<file path="config.mk">
export PLATFORM = asap7
export DESIGN_NAME = bti_arb2_flat
export DESIGN_NICKNAME = d
export VERILOG_FILES = /design/src/rtl/bti_arb2_if.sv /design/src/rtl/bti_arb2.sv /design/src/flat_wrapper.sv
export SDC_FILE = /design/constraint.sdc
export NUM_CORES = 1
export LEC_CHECK = 0
export BUFFER_PORTS_ARGS = -buffer_cell BUFx4_ASAP7_75t_R
export CORE_MARGIN = 1
export CORE_UTILIZATION = 36
export CORNER = BC
export DETAILED_ROUTE_END_ITERATION = 16
export PLACE_DENSITY_LB_ADDON = 0.15
export SLEW_MARGIN = 20
export SYNTH_ARGS = -nofsm -noshare
export SYNTH_HDL_FRONTEND = slang
export SYNTH_SLANG_ARGS = --single-unit
</file>
<file path="constraint.sdc">
# times in ps, capacitances in fF
create_clock -name clk -period 390 [get_ports clk]
set_clock_uncertainty 15 [all_clocks]
set_input_delay 78 -clock clk [delete_from_list [all_inputs] [get_ports clk]]
set_output_delay 78 -clock clk [all_outputs]
set_load 2 [all_outputs]
</file>
<file path="src/rtl/bti_arb2_if.sv">
// ---------------------------------------------------------------------------
// BTI bus interfaces used by bti_arb2.
//
// bti_req_if_t : request channel
//   vld  - request valid (master -> slave)
//   rdy  - request ready (slave -> master)
//   pkt  - {addr, tid} (master -> slave)
// bti_rsp_if_t : response channel
//   vld  - response valid (master -> slave)
//   rdy  - response ready (slave -> master)
//   pkt  - {data, tid, ok} (master -> slave)
// ---------------------------------------------------------------------------
interface bti_req_if_t #(
    parameter int AW = 32,
    parameter int TW = 4
);
    typedef struct packed {
        logic [AW-1:0] addr;
        logic [TW-1:0] tid;
    } pkt_t;

    logic vld;
    logic rdy;
    pkt_t pkt;

    modport mst (output vld, output pkt, input rdy);
    modport slv (input vld, input pkt, output rdy);
endinterface

interface bti_rsp_if_t #(
    parameter int DW = 32,
    parameter int TW = 4
);
    typedef struct packed {
        logic [DW-1:0] data;
        logic [TW-1:0] tid;
        logic          ok;
    } pkt_t;

    logic vld;
    logic rdy;
    pkt_t pkt;

    modport mst (output vld, output pkt, input rdy);
    modport slv (input vld, input pkt, output rdy);
endinterface

</file>
<file path="src/rtl/bti_arb2.sv">
// ---------------------------------------------------------------------------
// bti_arb2 - two-to-one BTI arbiter.
//
// Two requesters share one downstream BTI slave. Requests are granted
// round-robin; the grant is locked while the downstream request is stalled so
// the presented packet stays stable. Each accepted request's source port is
// pushed into an in-order FIFO so each response goes back to its issuer.
// No register stage in the data path: zero added latency both ways.
//
// Ports:
//   clk          - clock
//   rst_n        - asynchronous active-low reset
//   bti_req_slv0 - requester 0 request   (bti_req_if_t.slv)
//   bti_rsp_mst0 - requester 0 response  (bti_rsp_if_t.mst)
//   bti_req_slv1 - requester 1 request   (bti_req_if_t.slv)
//   bti_rsp_mst1 - requester 1 response  (bti_rsp_if_t.mst)
//   bti_req_mst  - shared downstream request  (bti_req_if_t.mst)
//   bti_rsp_slv  - shared downstream response (bti_rsp_if_t.slv)
//
// Build option:
//   BTI_ARB_FIXED_PRIO_EN - when defined, port 0 always wins when both ports
//   are valid (lock still applies) and the round-robin register is removed.
// ---------------------------------------------------------------------------
module bti_arb2 #(
    parameter int BTI_AW = 32,
    parameter int BTI_DW = 32,
    parameter int BTI_TW = 4,
    parameter int OSD    = 2
) (
    input  logic        clk,
    input  logic        rst_n,
    bti_req_if_t.slv    bti_req_slv0,
    bti_rsp_if_t.mst    bti_rsp_mst0,
    bti_req_if_t.slv    bti_req_slv1,
    bti_rsp_if_t.mst    bti_rsp_mst1,
    bti_req_if_t.mst    bti_req_mst,
    bti_rsp_if_t.slv    bti_rsp_slv
);
    localparam int PW = (OSD > 1) ? $clog2(OSD) : 1;
    localparam int CW = $clog2(OSD + 1);

    typedef enum logic {
        UNLOCKED = 1'b0,
        LOCKED   = 1'b1
    } lock_e;

    lock_e          lock_q, lock_d;
    logic           lock_id_q, lock_id_d;
    logic [OSD-1:0] src_q;
    logic [PW-1:0]  wptr_q, rptr_q;
    logic [CW-1:0]  cnt_q, cnt_d;

    logic vld0, vld1, gnt, pref, full, empty, head;
    logic req_vld, req_hs, rsp_rdy, rsp_hs;

    logic [BTI_AW-1:0] addr_sel;
    logic [BTI_TW-1:0] tid_sel;
    logic [BTI_DW-1:0] rsp_data;
    logic [BTI_TW-1:0] rsp_tid;
    logic              rsp_ok;

    assign vld0  = bti_req_slv0.vld;
    assign vld1  = bti_req_slv1.vld;
    assign full  = (cnt_q == CW'(OSD));
    assign empty = (cnt_q == '0);
    assign head  = src_q[rptr_q];

`ifdef BTI_ARB_FIXED_PRIO_EN
    assign pref = 1'b0;
`else
    logic rr_q;
    assign pref = rr_q;

    // Prefer the other port after every accepted request.
    always_ff @(posedge clk or negedge rst_n) begin
        if (!rst_n) begin
            rr_q <= 1'b0;
        end else if (req_hs) begin
            rr_q <= ~gnt;
        end
    end
`endif

    // A stalled request keeps its grant; otherwise arbitrate.
    always_comb begin
        gnt = 1'b0;
        if (lock_q == LOCKED) begin
            gnt = lock_id_q;
        end else if (vld0 && vld1) begin
            gnt = pref;
        end else begin
            gnt = vld1;
        end
    end

    // Request path
    assign req_vld  = (vld0 | vld1) & ~full;
    assign req_hs   = req_vld & bti_req_mst.rdy;
    assign addr_sel = gnt ? bti_req_slv1.pkt.addr : bti_req_slv0.pkt.addr;
    assign tid_sel  = gnt ? bti_req_slv1.pkt.tid  : bti_req_slv0.pkt.tid;

    assign bti_req_mst.vld      = req_vld;
    assign bti_req_mst.pkt.addr = addr_sel;
    assign bti_req_mst.pkt.tid  = tid_sel;
    assign bti_req_slv0.rdy     = ~gnt & bti_req_mst.rdy & ~full;
    assign bti_req_slv1.rdy     =  gnt & bti_req_mst.rdy & ~full;

    // Lock FSM: next-state logic
    always_comb begin
        lock_d    = lock_q;
        lock_id_d = lock_id_q;
        case (lock_q)
            UNLOCKED: begin
                if (req_vld && !bti_req_mst.rdy) begin
                    lock_d    = LOCKED;
                    lock_id_d = gnt;
                end
            end
            LOCKED: begin
                if (req_hs) begin
                    lock_d = UNLOCKED;
                end
            end
            default: lock_d = UNLOCKED;
        endcase
    end

    always_ff @(posedge clk or negedge rst_n) begin
        if (!rst_n) begin
            lock_q    <= UNLOCKED;
            lock_id_q <= 1'b0;
        end else begin
            lock_q    <= lock_d;
            lock_id_q <= lock_id_d;
        end
    end

    // Response path: routed by the oldest outstanding source entry.
    assign rsp_rdy  = ~empty & (head ? bti_rsp_mst1.rdy : bti_rsp_mst0.rdy);
    assign rsp_hs   = bti_rsp_slv.vld & rsp_rdy;
    assign rsp_data = bti_rsp_slv.pkt.data;
    assign rsp_tid  = bti_rsp_slv.pkt.tid;
    assign rsp_ok   = bti_rsp_slv.pkt.ok;

    assign bti_rsp_slv.rdy       = rsp_rdy;
    assign bti_rsp_mst0.vld      = bti_rsp_slv.vld & ~empty & ~head;
    assign bti_rsp_mst1.vld      = bti_rsp_slv.vld & ~empty &  head;
    assign bti_rsp_mst0.pkt.data = rsp_data;
    assign bti_rsp_mst0.pkt.tid  = rsp_tid;
    assign bti_rsp_mst0.pkt.ok   = rsp_ok;
    assign bti_rsp_mst1.pkt.data = rsp_data;
    assign bti_rsp_mst1.pkt.tid  = rsp_tid;
    assign bti_rsp_mst1.pkt.ok   = rsp_ok;

    // Source FIFO occupancy; simultaneous push and pop cancel out.
    always_comb begin
        cnt_d = cnt_q;
        case ({req_hs, rsp_hs})
            2'b10:   cnt_d = cnt_q + 1'b1;
            2'b01:   cnt_d = cnt_q - 1'b1;
            default: cnt_d = cnt_q;
        endcase
    end

    always_ff @(posedge clk or negedge rst_n) begin
        if (!rst_n) begin
            cnt_q  <= '0;
            wptr_q <= '0;
            rptr_q <= '0;
        end else begin
            cnt_q <= cnt_d;
            if (req_hs) begin
                wptr_q <= wptr_q + 1'b1;
            end
            if (rsp_hs) begin
                rptr_q <= rptr_q + 1'b1;
            end
        end
    end

    // Entry storage needs no reset: entries are only read while cnt_q > 0.
    always_ff @(posedge clk) begin
        if (req_hs) begin
            src_q[wptr_q] <= gnt;
        end
    end

endmodule

</file>
<file path="src/flat_wrapper.sv">
// flat-port wrapper written by rule: the top's interface ports become plain ports
module bti_arb2_flat 
#(
    parameter int BTI_AW = 32,
    parameter int BTI_DW = 32,
    parameter int BTI_TW = 4,
    parameter int OSD    = 2
)
  (clk, rst_n, bti_req_slv0_vld, bti_req_slv0_pkt, bti_req_slv0_rdy, bti_rsp_mst0_vld, bti_rsp_mst0_pkt, bti_rsp_mst0_rdy, bti_req_slv1_vld, bti_req_slv1_pkt, bti_req_slv1_rdy, bti_rsp_mst1_vld, bti_rsp_mst1_pkt, bti_rsp_mst1_rdy, bti_req_mst_vld, bti_req_mst_pkt, bti_req_mst_rdy, bti_rsp_slv_vld, bti_rsp_slv_pkt, bti_rsp_slv_rdy);
  bti_req_if_t #(.AW(32), .TW(4)) bti_req_slv0_i ();
  bti_rsp_if_t #(.DW(32), .TW(4)) bti_rsp_mst0_i ();
  bti_req_if_t #(.AW(32), .TW(4)) bti_req_slv1_i ();
  bti_rsp_if_t #(.DW(32), .TW(4)) bti_rsp_mst1_i ();
  bti_req_if_t #(.AW(32), .TW(4)) bti_req_mst_i ();
  bti_rsp_if_t #(.DW(32), .TW(4)) bti_rsp_slv_i ();
  input  logic clk;
  input  logic rst_n;
  input wire logic [$bits(bti_req_slv0_i.vld)-1:0] bti_req_slv0_vld;
  input wire logic [$bits(bti_req_slv0_i.pkt)-1:0] bti_req_slv0_pkt;
  output wire logic [$bits(bti_req_slv0_i.rdy)-1:0] bti_req_slv0_rdy;
  output wire logic [$bits(bti_rsp_mst0_i.vld)-1:0] bti_rsp_mst0_vld;
  output wire logic [$bits(bti_rsp_mst0_i.pkt)-1:0] bti_rsp_mst0_pkt;
  input wire logic [$bits(bti_rsp_mst0_i.rdy)-1:0] bti_rsp_mst0_rdy;
  input wire logic [$bits(bti_req_slv1_i.vld)-1:0] bti_req_slv1_vld;
  input wire logic [$bits(bti_req_slv1_i.pkt)-1:0] bti_req_slv1_pkt;
  output wire logic [$bits(bti_req_slv1_i.rdy)-1:0] bti_req_slv1_rdy;
  output wire logic [$bits(bti_rsp_mst1_i.vld)-1:0] bti_rsp_mst1_vld;
  output wire logic [$bits(bti_rsp_mst1_i.pkt)-1:0] bti_rsp_mst1_pkt;
  input wire logic [$bits(bti_rsp_mst1_i.rdy)-1:0] bti_rsp_mst1_rdy;
  output wire logic [$bits(bti_req_mst_i.vld)-1:0] bti_req_mst_vld;
  output wire logic [$bits(bti_req_mst_i.pkt)-1:0] bti_req_mst_pkt;
  input wire logic [$bits(bti_req_mst_i.rdy)-1:0] bti_req_mst_rdy;
  input wire logic [$bits(bti_rsp_slv_i.vld)-1:0] bti_rsp_slv_vld;
  input wire logic [$bits(bti_rsp_slv_i.pkt)-1:0] bti_rsp_slv_pkt;
  output wire logic [$bits(bti_rsp_slv_i.rdy)-1:0] bti_rsp_slv_rdy;
  assign bti_req_slv0_i.vld = bti_req_slv0_vld;
  assign bti_req_slv0_i.pkt = bti_req_slv0_pkt;
  assign bti_req_slv0_rdy = bti_req_slv0_i.rdy;
  assign bti_rsp_mst0_vld = bti_rsp_mst0_i.vld;
  assign bti_rsp_mst0_pkt = bti_rsp_mst0_i.pkt;
  assign bti_rsp_mst0_i.rdy = bti_rsp_mst0_rdy;
  assign bti_req_slv1_i.vld = bti_req_slv1_vld;
  assign bti_req_slv1_i.pkt = bti_req_slv1_pkt;
  assign bti_req_slv1_rdy = bti_req_slv1_i.rdy;
  assign bti_rsp_mst1_vld = bti_rsp_mst1_i.vld;
  assign bti_rsp_mst1_pkt = bti_rsp_mst1_i.pkt;
  assign bti_rsp_mst1_i.rdy = bti_rsp_mst1_rdy;
  assign bti_req_mst_vld = bti_req_mst_i.vld;
  assign bti_req_mst_pkt = bti_req_mst_i.pkt;
  assign bti_req_mst_i.rdy = bti_req_mst_rdy;
  assign bti_rsp_slv_i.vld = bti_rsp_slv_vld;
  assign bti_rsp_slv_i.pkt = bti_rsp_slv_pkt;
  assign bti_rsp_slv_rdy = bti_rsp_slv_i.rdy;
  bti_arb2 #(.BTI_AW(BTI_AW), .BTI_DW(BTI_DW), .BTI_TW(BTI_TW), .OSD(OSD)) u_core (.clk(clk), .rst_n(rst_n), .bti_req_slv0(bti_req_slv0_i), .bti_rsp_mst0(bti_rsp_mst0_i), .bti_req_slv1(bti_req_slv1_i), .bti_rsp_mst1(bti_rsp_mst1_i), .bti_req_mst(bti_req_mst_i), .bti_rsp_slv(bti_rsp_slv_i));
endmodule
</file>
==> flow_summary.json <==
{
  "hpwl_um": 495,
  "critPathCaptureType": "output pin",
  "drive_gt1_share_pct": 67.0,
  "r2r_start": "u_core.lock_q$_DFF_PN0_",
  "rr_endpoint": "u_core.src_q[0]$_DFFE_PP_",
  "mostFrequentLayoutCells": "121 x BUFx4, 41 x AO21x1, 40 x AND2x2",
  "ff2ff_path_depth": 5,
  "dp_slack_ps": 65.0,
  "nets": 385,
  "min_period_over_period_pct": 83.7,
  "wl_m2_um": 205,
  "syn_area_um2": 20.9,
  "rsz0062_at_grt": "no",
  "drtIter0Drc": 25,
  "postCtsSetupBuffers": 0,
  "cp.arrival_ps": 233,
  "core_um2": 55.1,
  "cts_resized": 0,
  "worstPathRequired_ps": 297,
  "grt_pass1_vias": 1745,
  "period_minus_slack_ps": 326,
  "die_width_um": 9.62,
  "status": "completed",
  "grt_max_degree": 40,
  "cts_num_sinks": 9,
  "die_y_um": 9.62,
  "finalSetupViolations": 0,
  "portBuffers": 121,
  "vdd_drop_max_v": 0.00311,
  "worst_slew_pin_slew_ps": 83.7,
  "detailroute.wirelength.m4_um": 109,
  "path_cells": "BUFx4, INVx1, AOI21x1, AO21x1, BUFx6f, AO21x1, BUFx4",
  "synth_cells": 217,
  "clock_latency_ps": 28,
  "clock.fmax_ghz": 3.06,
  "place_congestion": 0.517,
  "finalSetupTns_ps": 0,
  "relSlewSlack_pct": 73.8,
  "remaining_drc_errors": 0,
  "final_common_cell": "BUFx4",
  "hold_class": "flop to flop",
  "final_hold_viol_count": 0,
  "track_usage_pct": 7.27,
  "ios": 233,
  "drv_cap": 0,
  "dieArea_um2": 92.6,
  "via_per_inst": 5.83,
  "grt_pass1_wl_um": 851,
  "dr.pass1.iters": 3,
  "synth_cell_types": 27,
  "initial_core_util_pct": 38.0,
  "cts_tree": "done",
  "numCtsBuffers": 3,
  "n_antenna_cell": 0,
  "drt-total-wl_um": 577,
  "wl_m3_um": 184,
  "ant_nets": 0,
  "path_clk_slew_ps": 13,
  "avgRoutedWirePerCell_um": 1.80,
  "maxSlewViolCount": 0,
  "hold_path_end": "u_core.src_q[0]$_DFFE_PP_",
  "hold_start": "u_core.src_q[0]$_DFFE_PP_",
  "fin_ws_ps": 63.7,
  "yosysWarnings": 1,
  "worstSetupPathType": "input pin to output pin",
  "clock_path_buffers": 2,
  "ctsHoldBuffers": 0,
  "hold-path-cell-count": 1,
  "p_per_area_nw_per_um2": 18000,
  "total_leakage_power_uw": 0.0192,
  "cts_htree_levels": 1,
  "worstPathMaxFanout": 17,
  "synth_area_per_cell_um2": 0.0964,
  "syn_to_final_growth_pct": 40.8,
  "start_kind": "input pin",
  "seq_area_frac_synth_pct": 15.5,
  "cp_slowest_cell": "AO21x1",
  "reg2reg_setup_slack_ps": 195,
  "ys_seq_elements": 9,
  "slowest_delay_ps": 46,
  "core.rowCount": 27,
  "num_vias": 1872,
  "root_buffer": "BUFx2",
  "grt-ovfl-total": 0
}
[flip-flops by register name, summed over array words and instances, names as in the netlist]
| name | count |
|---|---|
| u_core.lock_id_q | 1 |
| u_core.pref | 1 |
| u_core.src_q | 2 |
| u_core.rptr_q | 1 |
| u_core.wptr_q | 1 |
| u_core.lock_q | 1 |
| u_core.cnt_q | 2 |
[layout make-up]
cell class,count,area [um^2]
timing repair buffer,124,12.7
inverter,8,0.365
tie,7,0.306
fill,301,25.7
clock buffer,4,0.292
sequential,9,3.24
multi-input combinational,115,11.0
tap,54,1.57
[cells by family after synthesis]
group / share of synthesized area [%]
buf+inv: 31.7
simple gates: 25.4
compound gates: 24.0
flops: 15.5
xor+xnor: 3.21
other cells: 0.209
[power by group]
group | internal [uW] | switching [uW] | total (uW)
logic | 250 | 167 | 417
clock network | 13.6 | 12.0 | 25.6
registers | 62.4 | 24.7 | 87.0
total | 326 | 204 | 530
[routing by layer]
metal,share of wire [%],vias to the layer above,GRT usage [%]
M6,3.1,0,2.94
M2,36,840,16.4
M5,10,66,3.57
M7,0,-,0
M3,32,159,10.7
M4,19,93,3.92
M1,-,714,-
[critical path: cells and delay by family]
family | cells | cell delay, ps
buf+inv | 4 | 75
compound gates | 3 | 75
[stage by stage]
stage,instances,utilization [%],hold WS (ps),power [uW],area [um^2]
after floorplan,223,-,23.3,383,21.2
after global placement,317,52.9,25.6,509,29.2
after detailed placement,317,52.9,25.5,509,29.2
after global routing,321,53.4,27.8,551,29.5
final,321,53.4,25.2,530,29.5
after CTS,321,53.4,25.7,535,29.5
[how the worst max path moves through the flow]
stage	from	end	slack [ps]	cells past startpoint
after detailed placement	bti_req_slv1_vld	bti_req_slv1_rdy	65	7
after global placement	bti_req_slv1_vld	bti_req_slv1_rdy	65	7
after CTS	bti_req_slv1_vld	bti_req_slv1_rdy	65	7
after floorplan	bti_req_slv1_vld	bti_req_mst_pkt[17]	119	7
after global routing	bti_req_slv1_vld	bti_req_mst_pkt[2]	59	7
final	bti_req_slv1_vld	bti_req_mst_pkt[30]	64	7
[synth_stat cells (all sizes together)]
cell | count | share of area, %
OR3 | 1 | 0.42
BUF | 84 | 30
AO221 | 1 | 0.70
AND2 | 40 | 17
DFFASRHQN | 7 | 13
AND4 | 1 | 0.56
NAND2 | 4 | 2.0
XNOR2 | 4 | 3.2
NOR2 | 6 | 2.5
OA21 | 3 | 1.5
OA211 | 1 | 0.56
DFFHQN | 2 | 2.8
AO21 | 42 | 18
TIEHI | 1 | 0.21
INV | 8 | 1.7
AOI21 | 4 | 2.2
AND3 | 4 | 1.7
AOI211 | 1 | 0.84
NAND3 | 2 | 1.5
OAI21 | 1 | 0.56
Note: power is estimated with default switching activity, not from simulation.
